<file path="config.mk">
export PLATFORM = asap7
export DESIGN_NAME = bsg_mem_1rw_sync_req_ctrl
export DESIGN_NICKNAME = d
export VERILOG_FILES = /design/src/rtl/bsg_mem_1rw_sync_req_ctrl.sv
export SDC_FILE = /design/constraint.sdc
export NUM_CORES = 1
export LEC_CHECK = 0
export ABC_AREA = 1
export BUFFER_PORTS_ARGS = -buffer_cell BUFx4_ASAP7_75t_R
export CORE_ASPECT_RATIO = 1.4
export CORE_UTILIZATION = 48
export CORNER = BC
export DETAILED_ROUTE_END_ITERATION = 8
export PLACE_DENSITY = 0.77
export SETUP_SLACK_MARGIN = 5.0
export SLEW_MARGIN = 15
export SYNTH_ARGS = -nofsm -noshare
export SYNTH_HDL_FRONTEND = slang
export SYNTH_SLANG_ARGS = --single-unit
</file>
<file path="constraint.sdc">
# times in ps, capacitances in fF
create_clock -name clk_i -period 180 [get_ports clk_i]
set_input_delay 0 -clock clk_i [delete_from_list [all_inputs] [get_ports clk_i]]
set_output_delay 0 -clock clk_i [all_outputs]
set_load 0.5 [all_outputs]
</file>
<file path="src/rtl/bsg_mem_1rw_sync_req_ctrl.sv">
// Requester-side controller for a 1rw synchronous RAM: valid/ready requests in,
// RAM strobes out, and read data returned through a credit-checked response FIFO.
module bsg_mem_1rw_sync_req_ctrl #(
    parameter int width_p       = 8,
    parameter int els_p         = 16,
    parameter int addr_width_lp = (els_p > 1) ? $clog2(els_p) : 1,
    parameter int resp_els_p    = 3
) (
    input  logic                     clk_i,
    input  logic                     reset_i,

    input  logic                     v_i,
    input  logic                     w_i,
    input  logic [addr_width_lp-1:0] addr_i,
    input  logic [width_p-1:0]       data_i,
    output logic                     ready_and_o,

    output logic                     mem_v_o,
    output logic                     mem_w_o,
    output logic [addr_width_lp-1:0] mem_addr_o,
    output logic [width_p-1:0]       mem_data_o,
    input  logic [width_p-1:0]       mem_data_i,

    output logic                     v_o,
    output logic [width_p-1:0]       data_o,
    input  logic                     ready_and_i
);

    localparam int unsigned ptr_width_lp = (resp_els_p > 1) ? $clog2(resp_els_p) : 1;
    // Wide enough for count + pending without wrapping.
    localparam int unsigned cnt_width_lp = $clog2(resp_els_p + 2);
    localparam logic [ptr_width_lp-1:0] last_ptr_lp = ptr_width_lp'(resp_els_p - 1);
    localparam logic [cnt_width_lp-1:0] full_cnt_lp = cnt_width_lp'(resp_els_p);

    if (resp_els_p < 2) begin : g_bad_depth
        $error("bsg_mem_1rw_sync_req_ctrl: resp_els_p must be >= 2");
    end

    logic [width_p-1:0]      fifo_mem_r [resp_els_p];
    logic [ptr_width_lp-1:0] wr_ptr_r, wr_ptr_n;
    logic [ptr_width_lp-1:0] rd_ptr_r, rd_ptr_n;
    logic [cnt_width_lp-1:0] count_r, count_n;
    logic [cnt_width_lp-1:0] credits_used;
    logic                    rd_pending_r;
    logic                    accept;
    logic                    rd_accept;
    logic                    enq;
    logic                    deq;

    // Every outstanding read owns a FIFO slot, so the gate depends on registered state only.
    assign credits_used = count_r + cnt_width_lp'(rd_pending_r);
    assign ready_and_o  = ~reset_i & (credits_used < full_cnt_lp);

    assign accept     = v_i & ready_and_o;
    assign rd_accept  = accept & ~w_i;
    assign mem_v_o    = accept;
    assign mem_w_o    = w_i;
    assign mem_addr_o = addr_i;
    assign mem_data_o = data_i;

    // Read data landing during reset belongs to a request being abandoned.
    assign enq    = rd_pending_r & ~reset_i;
    assign v_o    = (count_r != '0);
    assign deq    = v_o & ready_and_i;
    assign data_o = fifo_mem_r[rd_ptr_r];

    always_comb begin
        wr_ptr_n = wr_ptr_r;
        rd_ptr_n = rd_ptr_r;
        count_n  = count_r + cnt_width_lp'(enq) - cnt_width_lp'(deq);
        if (enq) begin
            wr_ptr_n = (wr_ptr_r == last_ptr_lp) ? '0 : wr_ptr_r + ptr_width_lp'(1);
        end
        if (deq) begin
            rd_ptr_n = (rd_ptr_r == last_ptr_lp) ? '0 : rd_ptr_r + ptr_width_lp'(1);
        end
    end

    always_ff @(posedge clk_i) begin
        if (reset_i) begin
            rd_pending_r <= 1'b0;
            wr_ptr_r     <= '0;
            rd_ptr_r     <= '0;
            count_r      <= '0;
        end else begin
            rd_pending_r <= rd_accept;
            wr_ptr_r     <= wr_ptr_n;
            rd_ptr_r     <= rd_ptr_n;
            count_r      <= count_n;
        end
    end

    // Storage needs no reset; occupancy is tracked by count_r.
    always_ff @(posedge clk_i) begin
        if (enq) begin
            fifo_mem_r[wr_ptr_r] <= mem_data_i;
        end
    end

    a_no_overflow: assert property (@(posedge clk_i) disable iff (reset_i)
        enq |-> (count_r < full_cnt_lp));

    a_mem_v_known: assert property (@(posedge clk_i) disable iff (reset_i)
        !$isunknown(mem_v_o));

endmodule

</file>
<file path="asap7_excerpts/config.mk">
# Excerpt of asap7/config.mk
# A value set with ?= is a default, which the design's own settings replace.
export DONT_USE_CELLS          = *x1p*_ASAP7* *xp*_ASAP7*
export DONT_USE_CELLS          += SDF* ICG*
export IO_PLACER_H             ?= M4
export IO_PLACER_V             ?= M5
export PLACE_DENSITY ?= 0.60
export MIN_ROUTING_LAYER       ?= M2
export MIN_CLK_ROUTING_LAYER   ?= M4
export MAX_ROUTING_LAYER       ?= M7
</file>
<file path="asap7_excerpts/tech.lef">
# Excerpt of asap7/lef/asap7_tech_1x_201209.lef
LAYER M2
  TYPE ROUTING ;
  DIRECTION HORIZONTAL ;
  WIDTH 0.018 ;
  PITCH 0.045 0.036 ;
END M2
LAYER M3
  TYPE ROUTING ;
  DIRECTION VERTICAL ;
  PITCH 0.036 ;
  WIDTH 0.018 ;
END M3
LAYER M4
  TYPE ROUTING ;
  DIRECTION HORIZONTAL ;
  PITCH 0.048 ;
  WIDTH 0.024 ;
END M4
LAYER M5
  TYPE ROUTING ;
  DIRECTION VERTICAL ;
  PITCH 0.048 ;
  WIDTH 0.024 ;
END M5
LAYER M6
  TYPE ROUTING ;
  DIRECTION HORIZONTAL ;
  PITCH 0.064 ;
  WIDTH 0.032 ;
END M6
LAYER M7
  TYPE ROUTING ;
  DIRECTION VERTICAL ;
  PITCH 0.064 ;
  WIDTH 0.032 ;
  TYPE ROUTING ;
  DIRECTION VERTICAL ;
END M7
# Excerpt of asap7/lef/asap7sc7p5t_28_R_1x_220121a.lef
SITE asap7sc7p5t
  CLASS CORE ;
  SIZE 0.054 BY 0.270 ;
END asap7sc7p5t
</file>
<file path="asap7_excerpts/setRC.tcl">
# Excerpt of asap7/setRC.tcl
# kohm/um and fF/um, for estimates until the routed wires are extracted.
set_layer_rc -layer M2 -resistance 4.62311E-02 -capacitance 1.84542E-01
set_layer_rc -layer M3 -resistance 3.63251E-02 -capacitance 1.53955E-01
set_layer_rc -layer M4 -resistance 2.03083E-02 -capacitance 1.89434E-01
set_layer_rc -layer M5 -resistance 1.93005E-02 -capacitance 1.71593E-01
set_layer_rc -layer M6 -resistance 1.18619E-02 -capacitance 1.76146E-01
set_layer_rc -layer M7 -resistance 1.25311E-02 -capacitance 1.47030E-01
set_wire_rc -signal -resistance 3.23151E-02 -capacitance 1.73323E-01
set_wire_rc -clock -resistance 5.13971E-02 -capacitance 1.44549E-01
</file>
<file path="asap7_excerpts/cells.lib">
/* An excerpt, not the whole library; the values are those that the flow read. It holds, for a
   selection of cell families, the type with the most instances after synthesis (run 1). It also
   covers part of the worst setup path after layout (run 1). Some of that path's arcs have their
   delay table, with only the index points near the path's slews and loads. Where several tables fit
   an arc's edges, the slowest sets its delay; tables that set no delay on this path are left out.
   The other tables are samples, cut to their first index points. All files have the units and
   conditions of the first. Everything else is left out. */
/* asap7/lib/NLDM/asap7sc7p5t_AO_RVT_FF_nldm_211120.lib.gz */
library (asap7sc7p5t_AO_RVT_FF_nldm_211120) {
  delay_model : table_lookup;
  capacitive_load_unit (1,ff);
  leakage_power_unit : "1pW";
  time_unit : "1ps";
  voltage_unit : "1V";
  nom_temperature : 0;
  nom_voltage : 0.77;
  operating_conditions (PVT_0P77V_0C) {
    process : 1;
    temperature : 0;
    voltage : 0.77;
  }
  lu_table_template (delay_template_7x7_x1) {
    variable_1 : input_net_transition;
    variable_2 : total_output_net_capacitance;
  }
  power_lut_template (power_template_7x7_x1) {
    variable_1 : input_transition_time;
    variable_2 : total_output_net_capacitance;
  }
  cell (AO21x1_ASAP7_75t_R) {
    area : 0.08748;
    leakage_power () {
      value : 82.0151;
    }
    pin (Y) {
      direction : output;
      function : "(A1 * A2) + (B)";
      max_capacitance : 46.08;
      timing () {
        related_pin : "B";
        timing_sense : positive_unate;
        timing_type : combinational;
        when : "(!A1 * A2)";
        cell_fall (delay_template_7x7_x1) {
          index_1 ("5, 10, 20");
          index_2 ("0.72, 1.44");
          values ( \
            "14.9859, 17.1689", \
            "16.1007, 18.2854", \
            "18.1893, 20.3957" \
          );
        }
      }
      internal_power () {
        related_pin : "B";
        when : "(!A1 * !A2)";
        rise_power (power_template_7x7_x1) {
          index_1 ("5, 10, 20");
          index_2 ("0.72, 1.44");
          values ( \
            "0.124563, 0.130423", \
            "0.118582, 0.123404", \
            "0.11508, 0.119451" \
          );
        }
      }
    }
    pin (A1) {
      direction : input;
      capacitance : 0.620008;
    }
    pin (A2) {
      direction : input;
      capacitance : 0.634173;
    }
    pin (B) {
      direction : input;
      capacitance : 0.634463;
    }
  }
}
/* asap7/lib/NLDM/asap7sc7p5t_INVBUF_RVT_FF_nldm_220122.lib.gz */
library (asap7sc7p5t_INVBUF_RVT_FF_nldm_211120) {
  lu_table_template (delay_template_7x7_x1) {
    variable_1 : input_net_transition;
    variable_2 : total_output_net_capacitance;
  }
  cell (BUFx2_ASAP7_75t_R) {
    area : 0.0729;
    leakage_power () {
      value : 86.9786;
    }
    pin (Y) {
      direction : output;
      function : "A";
      max_capacitance : 92.16;
    }
    pin (A) {
      direction : input;
      capacitance : 0.577042;
    }
  }
  cell (BUFx3_ASAP7_75t_R) {
    area : 0.08748;
    pin (Y) {
      direction : output;
      function : "A";
      max_capacitance : 92.16;
      timing () {
        related_pin : "A";
        timing_sense : positive_unate;
        timing_type : combinational;
        cell_rise (delay_template_7x7_x1) {
          index_1 ("5, 10, 20");
          index_2 ("1.44, 2.88");
          values ( \
            "11.5991, 13.2707", \
            "13.1278, 14.7776", \
            "15.8255, 17.495" \
          );
        }
      }
    }
    pin (A) {
      direction : input;
      capacitance : 0.693513;
    }
  }
  cell (BUFx4f_ASAP7_75t_R) {
    area : 0.11664;
    pin (Y) {
      direction : output;
      function : "A";
      max_capacitance : 184.32;
      timing () {
        related_pin : "A";
        timing_sense : positive_unate;
        timing_type : combinational;
        cell_fall (delay_template_7x7_x1) {
          index_1 ("5, 10, 20");
          index_2 ("2.88, 5.76");
          values ( \
            "12.8191, 15.0062", \
            "14.5053, 16.6978", \
            "17.5658, 19.7144" \
          );
        }
      }
    }
    pin (A) {
      direction : input;
      capacitance : 1.08995;
    }
  }
  cell (INVx1_ASAP7_75t_R) {
    area : 0.04374;
    leakage_power () {
      value : 32.6162;
    }
    pin (Y) {
      direction : output;
      function : "!A";
      max_capacitance : 46.08;
    }
    pin (A) {
      direction : input;
      capacitance : 0.683716;
    }
  }
}
/* asap7/lib/NLDM/asap7sc7p5t_SIMPLE_RVT_FF_nldm_211120.lib.gz */
library (asap7sc7p5t_SIMPLE_RVT_FF_nldm_250407) {
  lu_table_template (delay_template_7x7) {
    variable_1 : input_net_transition;
    variable_2 : total_output_net_capacitance;
  }
  cell (NAND2x1_ASAP7_75t_R) {
    area : 0.08748;
    pin (Y) {
      direction : output;
      function : "(!A) + (!B)";
      max_capacitance : 46.08;
      timing () {
        related_pin : "A";
        timing_sense : negative_unate;
        timing_type : combinational;
        cell_rise (delay_template_7x7) {
          index_1 ("5, 10, 20");
          index_2 ("1.44, 2.88, 5.76");
          values ( \
            "9.7572, 13.6493, 21.2951", \
            "11.4082, 15.3268, 23.0008", \
            "14.6909, 18.764, 26.4519" \
          );
        }
      }
    }
    pin (A) {
      direction : input;
      capacitance : 1.07898;
    }
    pin (B) {
      direction : input;
      capacitance : 1.08055;
    }
  }
  cell (NOR2x1_ASAP7_75t_R) {
    area : 0.08748;
    cell_leakage_power : 45.8729;
    leakage_power () {
      value : 45.8729;
    }
    pin (Y) {
      direction : output;
      function : "(!A * !B)";
      max_capacitance : 46.08;
      timing () {
        related_pin : "B";
        timing_sense : negative_unate;
        timing_type : combinational;
        cell_fall (delay_template_7x7) {
          index_1 ("10, 20, 40");
          index_2 ("0.72, 1.44, 2.88");
          values ( \
            "7.09374, 9.07232, 12.5792", \
            "8.81029, 11.4265, 15.6103", \
            "11.1162, 14.5169, 20.0074" \
          );
        }
      }
    }
    pin (A) {
      direction : input;
      capacitance : 1.08944;
    }
    pin (B) {
      direction : input;
      capacitance : 1.10419;
    }
  }
  cell (XNOR2x2_ASAP7_75t_R) {
    area : 0.16038;
    pin (Y) {
      direction : output;
      function : "(A * B) + (!A * !B)";
      max_capacitance : 92.16;
      timing () {
        related_pin : "B";
        timing_sense : negative_unate;
        timing_type : combinational;
        when : "!A";
        cell_fall (delay_template_7x7) {
          index_1 ("5, 10, 20");
          index_2 ("1.44, 2.88, 5.76");
          values ( \
            "24.56, 27.1547, 31.4057", \
            "25.7601, 28.3497, 32.6001", \
            "27.6704, 30.2613, 34.5213" \
          );
        }
      }
    }
    pin (A) {
      direction : input;
      capacitance : 1.08224;
    }
    pin (B) {
      direction : input;
      capacitance : 1.01434;
    }
  }
}
/* asap7/lib/NLDM/asap7sc7p5t_SEQ_RVT_FF_nldm_220123.lib */
library (asap7sc7p5t_SEQ_RVT_FF_nldm_220123) {
  lu_table_template (delay_template_7x7) {
    variable_1 : input_net_transition;
    variable_2 : total_output_net_capacitance;
  }
  power_lut_template (passive_power_template_7x1) {
    variable_1 : input_transition_time;
  }
  cell (DFFHQNx1_ASAP7_75t_R) {
    area : 0.2916;
    leakage_power () {
      value : 150.698;
    }
    pin (QN) {
      direction : output;
      function : "IQN";
      max_capacitance : 46.08;
      timing () {
        related_pin : "CLK";
        timing_sense : non_unate;
        timing_type : rising_edge;
        cell_rise (delay_template_7x7) {
          index_1 ("20, 40, 80");
          index_2 ("1.44, 2.88");
          values ( \
            "41.225, 46.6707", \
            "44.9369, 50.3807", \
            "49.7606, 55.2055" \
          );
        }
      }
    }
    pin (CLK) {
      direction : input;
      capacitance : 0.52201;
      internal_power () {
        when : "(!D * !QN)";
        fall_power (passive_power_template_7x1) {
          index_1 ("5, 10");
          values ( \
            "0.729938, 0.724046" \
          );
        }
      }
    }
    pin (D) {
      direction : input;
      capacitance : 0.62135;
    }
    ff (IQN,IQNN) {
      clocked_on : "CLK";
      next_state : "!D";
    }
  }
}
</file>
-- Cells and area after synthesis (run 1), for the excerpt's cell types
- cells by type (cell type ; number ; area (um^2)):
    AO21x1 ; 42 ; 3.674
    DFFHQNx1 ; 34 ; 9.914
    NOR2x1 ; 26 ; 2.274
    BUFx2 ; 15 ; 1.094
    INVx1 ; 11 ; 0.481
    NAND2x1 ; 6 ; 0.525
    XNOR2x2 ; 1 ; 0.160
    other types (13) ; 38 ; 4.943
    all cells ; 173 ; 23.066

-- Worst setup path after layout (run 1), arc by arc
Loads are pin plus wire capacitance. Wire resistance can move a delay away from a plain table lookup.
- kind: reg-to-output
- launch clock arrival: 37.1 ps
- arc by arc (cell type ; arc ; edge in and out ; wire delay to the input (ps) ; slew at the input (ps) ; fanout ; load (fF) ; arc delay (ps) ; output arrival (ps)):
    DFFHQNx1 ; CLK -> QN ; rise -> rise ; 0.0 ; 23.3 ; 2 ; 1.63 ; 42.5 ; 79.6
    BUFx3 ; A -> Y ; rise -> rise ; 0.1 ; 18.4 ; 2 ; 1.74 ; 15.7 ; 95.4
    XNOR2x2 ; B -> Y ; rise -> fall ; 0.1 ; 7.2 ; 2 ; 1.66 ; 25.4 ; 120.9
    AO21x1 ; B -> Y ; fall -> fall ; 0.1 ; 9.1 ; 1 ; 1.08 ; 17.0 ; 138.0
    NAND2x1 ; A -> Y ; fall -> rise ; 0.1 ; 9.3 ; 3 ; 2.84 ; 14.8 ; 153.0
    NOR2x1 ; B -> Y ; rise -> fall ; 0.4 ; 22.3 ; 1 ; 1.20 ; 10.8 ; 164.2
    BUFx4f ; A -> Y ; fall -> fall ; 0.1 ; 12.8 ; 1 ; 0.63 ; 13.6 ; 178.0
- arrival: 178.0 ps
- data required time: 180.0 ps
- slack: 2.0 ps

==> reports/metrics.cfg, run 1 <==
[outcome]
status=finished clean

[timing]
rsz0062_at_grt=true
period_share_pct=98.90
skew_ps=3.376
hold_viol_final=0
fmax_mhz=5618
final-max-slew-violation-count=0
setup_violations=0
min_period_ps=178.0
holdWs_ps=0.01131
relSlewSlack_pct=85.89
tightest_slew_ps=45.15

[clock_network]
cts-htree-levels=2
cts_tree=done
cts_buffer_depth=2
cts_root_buf=BUFx2
cts_buffers=5
clock-sinks=34
clk_latency_ps=37
clkTransAtPathRegs_ps=23

[finish]
regArea_um2=9.929
fin_nets=250
final_layout_size_suffix_gt1_share_pct=37.78
area_delta_synth_final_pct=26.17
diodes=0
finalCoreUtilization_pct=61.60
fillers=237
multi_input_area_um2=10.41

[setup_path]
required_ps=180
path_class=reg2out
startpoint_type=register
r2r_cells=7
cp.arrival_ps=178
endpoint_kind=output port
cp_max_fo=3

[synth]
syn-cell-area_um2=23.07
syn_inst=173
avgSynthCellArea_um2=0.1333
ys.warnings.count=1
synth_area_leaders=DFFHQNx1, AO21x1, NOR2x1
synth_cell_types=20
syn-num-nets=199
yosysSeqAreaShare_pct=42.98
ys_ff_latch=34
synth_top_cell_by_area=DFFHQNx1
synth_top_area_share_pct=42.98

[global_route]
grt_overflow=0
grt_pass1_wl_um=685
grt_max_degree=18
gr-usage-all-layers_pct=6.795
grt_pass1_vias=1661

[hold_path]
holdCritPathClass=in2out
hold_depth=0

[route]
via_per_inst=5.575
antenna_left=0
drt-wirelength-per-cell_um=1.351
drt_first_pass_iters=2
routed_wl_um=385
drtIter0Drc=34
drc=0
num_vias=1589

[die]
die_area_um2=80.16
die_y_um=10.20
core-area_um2=47.24
ios=49
placementRows=30
start_util_pct=48.83
die_w_um=7.858

[power]
power_leakage_nw=17.51
power_density_nw_per_um2=47330
ir_drop_v=0.01799

[place]
hpwl_um=274.8
routabilityCongestion=0.4983
numPortBuffers=24

[flow_run]
drv_cap=0

power by group:
group / switching [mW] / internal, mW / leakage [nW]
registers: 0.0653 / 0.449 / 4.94
clock network: 0.0942 / 0.0950 / 0.576
logic: 0.263 / 0.410 / 12.0
total: 0.423 / 0.954 / 17.5
per-layer routing:
metal / routed length (um) / GRT usage (%) / vias to the layer above
M1: - / - / 656
M2: 134 / 12.66 / 822
M3: 199 / 14.74 / 70
M4: 32 / 2.828 / 25
M5: 16 / 2.273 / 16
M6: 3 / 0.7732 / 0
M7: 0 / 0 / -
worst paths after layout:
check	from	end	slack (ps)
max reg2reg	count_r[1]	count_r[2]	5
min	addr_i[3]	mem_addr_o[3]	0.01
max	count_r[2]	mem_v_o	2
min reg2reg	fifo_mem_r[1][1]	fifo_mem_r[1][1]	50
critical path: stages (launching register included):
cell      delay (ps)
DFFHQNx1          43
BUFx3             16
XNOR2x2           25
AO21x1            17
NAND2x1           15
NOR2x1            11
BUFx4f            14
cell type report:
type                    instances  area share [%]
clock buffers                   8           2.705
inverters                      11           1.703
multi-input cells             107           35.77
flip-flops and latches         34           34.12
well taps                      60           6.012
repair buffers                 65           19.69
timing repair:
item                       CTS  global route
hold buffers                23             0
pin swaps                    4             2
setup buffers                5             1
gates resized for setup      2             1
hold endpoints to repair    32             0
cloned                       0             0
setup endpoints to repair    2             4
cell usage in the layout, fill, tap and decap left out, drive strengths merged, types with 2 or more instances in the layout:
master	netlist	routed
BUF	21	73
AOI21	2	2
NAND3	3	3
DFFHQN	34	34
INV	11	11
NAND2	6	6
OAI21	10	10
AO21	46	46
AND3	6	6
NOR2	27	27
AND2	2	2
cells in the mapped netlist:
master	count
NAND2x1	6
BUFx2	15
BUFx12f	3
OAI21x1	10
AOI21x1	2
INVx1	11
NOR3x1	1
XNOR2x2	1
NOR2x1	26
AO21x2	4
NOR2x2	1
AND3x1	6
NAND3x1	3
AO21x1	42
DFFHQNx1	34
AND2x2	2
BUFx6f	3
OR2x2	1
AO22x1	1
FAx1	1
state kept, by name, summed over array words and instances (netlist names), named ones only:
register and count:
fifo_mem_r 24, wr_ptr_r 2, count_r 3, rd_ptr_r 2, rd_pending_r 1
kinds of logic (layout without fill, tap and decap cells):
logic type	count (synthesis)	count (layout)	share of synthesized area (%)
AO/OA/AOI/OAI	59	59	24.34
XOR/XNOR	1	1	0.6953
adder cells (fa/ha/maj)	1	1	0.8850
buffers and inverters	32	84	12.14
flip-flops	34	34	42.98
AND/OR/NAND/NOR	46	46	18.96
metrics by stage:
| step | std cells | power (mW) | cell area, um2 | worst slack, ps | setup TNS [ps] |
|---|---|---|---|---|---|
| after floorplan | 173 | 0.9500 | 23.09 | -4.964 | -6.756 |
| after global routing | 285 | 1.427 | 29.10 | -5.276 | -9.367 |
| after detailed placement | 248 | 1.153 | 26.03 | 2.132 | 0 |
| after global placement | 248 | 1.140 | 26.03 | 4.891 | 0 |
| final | 285 | 1.377 | 29.10 | 1.986 | 0 |
| after CTS | 284 | 1.378 | 28.96 | 3.294 | 0 |
Note: power is estimated with default switching activity, not from simulation.
==> run 2, diff against run 1 <==
clock period = 160 ps   (was 180 ps; I/O delays follow)
==> reports/metrics.cfg, run 2 (synthesis results as in run 1) <==
[route]
drtIter0Drc=12
drt_first_pass_iters=2
via_per_inst=5.723
drc=0
wl_m3_um=269
drt-wirelength-per-cell_um=1.561
antenna_left=0
routed_wl_um=462
routed-wl-m4_um=36
num_vias=1694
dr.max_layer_used=M6
wl_m2_um=135

[die]
placementRows=30
die_y_um=10.20
die_w_um=7.858
core-area_um2=47.24
ios=49
die_area_um2=80.16
start_util_pct=48.83

[clock_network]
cts_buffer_depth=2
clkTransAtPathRegs_ps=22
clock-sinks=34
clk_latency_ps=38
cts_tree=done
cts_buffers=5
cts_root_buf=BUFx2
cts-htree-levels=2

[outcome]
violations=setup timing
status=finished, violations left

[power]
power_leakage_nw=21.26
p_comb_share_pct=51.1
p_int_mw=1.098
p_sw_share_pct=32.36
power_density_nw_per_um2=50660
ir_drop_v=0.02320
p_seq_share_pct=37.0
p_clk_share_pct=12.0
p_sw_mw=0.5251
power_mw=1.623

[timing]
setup_slack_ps=-20.41
relSlewSlack_pct=85.76
min_period_ps=180.4
fmax_mhz=5543
setup_violations=4
skew_ps=3.420
period_share_pct=112.8
tightest_slew_ps=45.55
final-max-slew-violation-count=0
hold_viol_final=0
rsz0062_at_grt=true

[global_route]
grt_pass1_wl_um=740
grt_overflow=0
grt_max_degree=11
gr-usage-all-layers_pct=7.534
grt_pass1_vias=1769

[setup_path]
setup.worst_path.start=count_r[1]
required_ps=160
startpoint_type=register
r2r_start=count_r[1]
endpoint_kind=output port
cp_max_fo=3
path_class=reg2out
r2r_cells=8
cp.arrival_ps=180
rrSetupSlack_ps=-17
endpoint=mem_v_o
r2r_end=count_r[2]

[place]
dpl_worst_slack_ps=-14.64
hpwl_um=296.9
dpl.cell_count=254
routabilityCongestion=0.4998
numPortBuffers=24

[finish]
largest_reg_flops=24
area_delta_synth_final_pct=38.87
fin_nets=261
stdcell_count=296
final_common_cell=AO21x1
finalCoreUtilization_pct=67.81
layout_common_cells=AO21x1, DFFHQNx1, BUFx2
diodes=0
reg_top3=fifo_mem_r: 24 flops, count_r: 3 flops
regMostFlops=fifo_mem_r
final_layout_size_suffix_gt1_share_pct=47.03

[hold_path]
holdCritPathClass=in2out
hp-start=addr_i[3]

[flow_run]
drv_cap=0

-- run 2: cell count changes in the layout (fill, tap and decap cells not counted), moves of 7 or more --
| cell | change |
|---|---|
| NOR2x2 | +11 |
| NOR2x1 | -11 |
| BUFx6f | +7 |
| BUFx4f | +10 |
| BUFx4 | -8 |
-- run 2: worst min path at each step --
stage	end	cells past startpoint
floorplan	count_r[0]	1
global placement	mem_addr_o[3]	0
detailed placement	mem_addr_o[3]	0
CTS	mem_addr_o[3]	0
global route	mem_data_o[6]	0
finish	mem_addr_o[3]	0
-- run 2: layout make-up --
class / count / area, um2
inverters: 11 / 0.5103
fillers: 223 / 15.21
multi-input cells: 107 / 11.40
clock buffers: 8 / 0.7144
repair buffers: 76 / 7.727
well taps: 60 / 1.750
flip-flops and latches: 34 / 9.929
-- run 2: through the flow --
stage	hold slack, ps	area (um2)	TNS (ps)
after floorplan	-3.982	23.09	-46.76
after global placement	0.01170	26.73	-19.35
after detailed placement	0.01170	26.73	-26.84
after CTS	0.01170	30.50	-64.11
after global routing	0.01345	32.03	-91.64
final	0.01131	32.03	-68.38
-- run 2: metal layers --
layer	global-route usage, %	vias up
M1	-	678
M2	12.30	892
M3	18.05	82
M4	2.721	26
M5	2.597	16
M6	0.7732	0
M7	0	-
-- run 2: power groups by stage --
stage | registers, mW | clock network, mW | logic [mW]
5_1_grt | 0.605 | 0.203 | 0.864
6_report | 0.600 | 0.194 | 0.829
2_1_floorplan | 0.595 | 0 | 0.473
3_3_place_gp | 0.597 | 0 | 0.703
4_1_cts | 0.582 | 0.196 | 0.793
3_5_place_dp | 0.601 | 0 | 0.716
-- run 2: timing repair --
action | in CTS | in global routing
hold buffers | 23 | 2
endpoints found under the hold margin | 32 | 1
cloned | 4 | 1
resized for setup | 24 | 23
pin swaps | 7 | 5
setup endpoints to repair | 27 | 35
setup buffers | 4 | 1
-- run 2: worst max-delay path, cell delays in order (launching register included) --
cell      delay [ps]
DFFHQNx1          43
BUFx3             16
XNOR2x2           25
AO21x1            18
NAND2x1           16
NOR2x1            11
BUFx4f            14
==> run 3, diff against run 2 <==
CORE_MARGIN = 1   (was default)
MAX_ROUTING_LAYER = M5   (was default)
==> reports/metrics.cfg, run 3 (synthesis results as in run 1) <==
[outcome]
status=finished, violations left
violations=setup timing

[finish]
area_delta_synth_final_pct=39.82
layout_common_cells=AO21x1, DFFHQNx1, BUFx2
final_layout_size_suffix_gt1_share_pct=48.94
largest_reg_flops=24
final_common_cell=AO21x1
stdcell_area_um2=32.25
fin_nets=262
stdcell_count=295
reg_top3=fifo_mem_r: 24 flops, count_r: 3 flops
finalCoreUtilization_pct=68.27
diodes=0
regMostFlops=fifo_mem_r

[place]
dpl.cell_count=254
numPortBuffers=24
routabilityCongestion=0.5255
hpwl_um=288.9
dpl-instance-area_um2=26.73
dpl_worst_slack_ps=-14.64

[route]
num_vias=1639
via_per_inst=5.556
drt_first_pass_iters=2
antenna_left=0
drc=0
drtIter0Drc=29
routed_wl_um=455
drt-wirelength-per-cell_um=1.542

[timing]
fmax_mhz=5353
relSlewSlack_pct=84.93
skew_ps=2.150
setup_violations=4
min_period_ps=186.8
holdWs_ps=0.01126
hold_viol_final=0
tightest_slew_ps=48.23
rsz0062_at_grt=true
setup_tns_ps=-85.27
period_share_pct=116.8
setup_slack_ps=-26.83
final-max-slew-violation-count=0

[setup_path]
startpoint_type=register
cp_max_fo=3
endpoint_kind=output port
r2r_end=count_r[2]
r2r_start=count_r[2]
cp.arrival_ps=187
required_ps=160
r2r_cells=8
rrSetupSlack_ps=-18
path_class=reg2out

[die]
core-area_um2=47.24
start_util_pct=48.83
die_w_um=7.858
die_y_um=10.20
ios=49
die_area_um2=80.16
placementRows=30

[power]
power_leakage_nw=21.86
p_sw_share_pct=32.39
p_sw_mw=0.5199
p_seq_share_pct=37.6
p_comb_share_pct=52.7
power_density_nw_per_um2=49760
p_clk_share_pct=9.7
ir_drop_v=0.02426
power_mw=1.605
p_int_mw=1.085

[hold_path]
holdCritPathClass=in2out
min_to=mem_addr_o[3]
hold_depth=0
hp-start=addr_i[3]

[global_route]
use_m4_pct=3.202
m3_usage_pct=17.65
gr-usage-all-layers_pct=9.866
m2_usage_pct=12.99
grt_pass1_wl_um=743
grt_overflow=0
grt_max_degree=10
top_usage_layer=M3
grt_pass1_vias=1724

[clock_network]
clock-sinks=34
clk_latency_ps=36
cts_buffers=5
clkTransAtPathRegs_ps=20
cts_root_buf=BUFx2
cts-htree-levels=2
cts_buffer_depth=2
cts_tree=done

[flow_run]
drv_cap=0

## run 3: cell type report
type | instances | area (um2)
inverters | 11 | 0.5103
well taps | 60 | 1.750
clock buffers | 6 | 0.4811
repair buffers | 77 | 7.888
flip-flops and latches | 34 | 9.929
multi-input cells | 107 | 11.69
fillers | 210 | 14.99
## run 3: worst max-delay path by stage
stage / from / end / slack (ps) / depth (start not counted)
after detailed placement: count_r[1] / count_r[2] / -15 / 7
after global placement: count_r[1] / count_r[2] / -11 / 7
after CTS: count_r[2] / mem_v_o / -30 / 6
final: count_r[2] / mem_v_o / -27 / 6
after global routing: count_r[2] / mem_v_o / -33 / 6
after floorplan: count_r[0] / count_r[2] / -25 / 7
## run 3: critical path, cell delays in order (launching register included)
cell and delay, ps:
DFFHQNx1 46, BUFx3 18, XNOR2x2 26, AO21x1 18, NAND2x1 16, NOR2x1 11, BUFx4f 14
## run 3: layer usage
layer | part of all wire (%) | routed length (um)
M7 | 0 | 0
M6 | 0 | 0
M5 | 3.1 | 14
M4 | 8.1 | 37
M3 | 58 | 262
M2 | 31 | 139
## run 3: power by group through the flow
stage / clock network [mW] / registers [mW] / logic [mW]
after floorplan: 0 / 0.595 / 0.473
after global placement: 0 / 0.597 / 0.703
after detailed placement: 0 / 0.601 / 0.713
after CTS: 0.157 / 0.587 / 0.770
after global routing: 0.166 / 0.609 / 0.878
final: 0.156 / 0.603 / 0.845
## run 3: repair_timing
item	CTS	global route
setup endpoints to repair	25	37
gates cloned	5	0
hold buffers	23	0
resized for setup	24	32
pin swaps	4	4
setup buffers	2	5
endpoints found under the hold margin	32	0
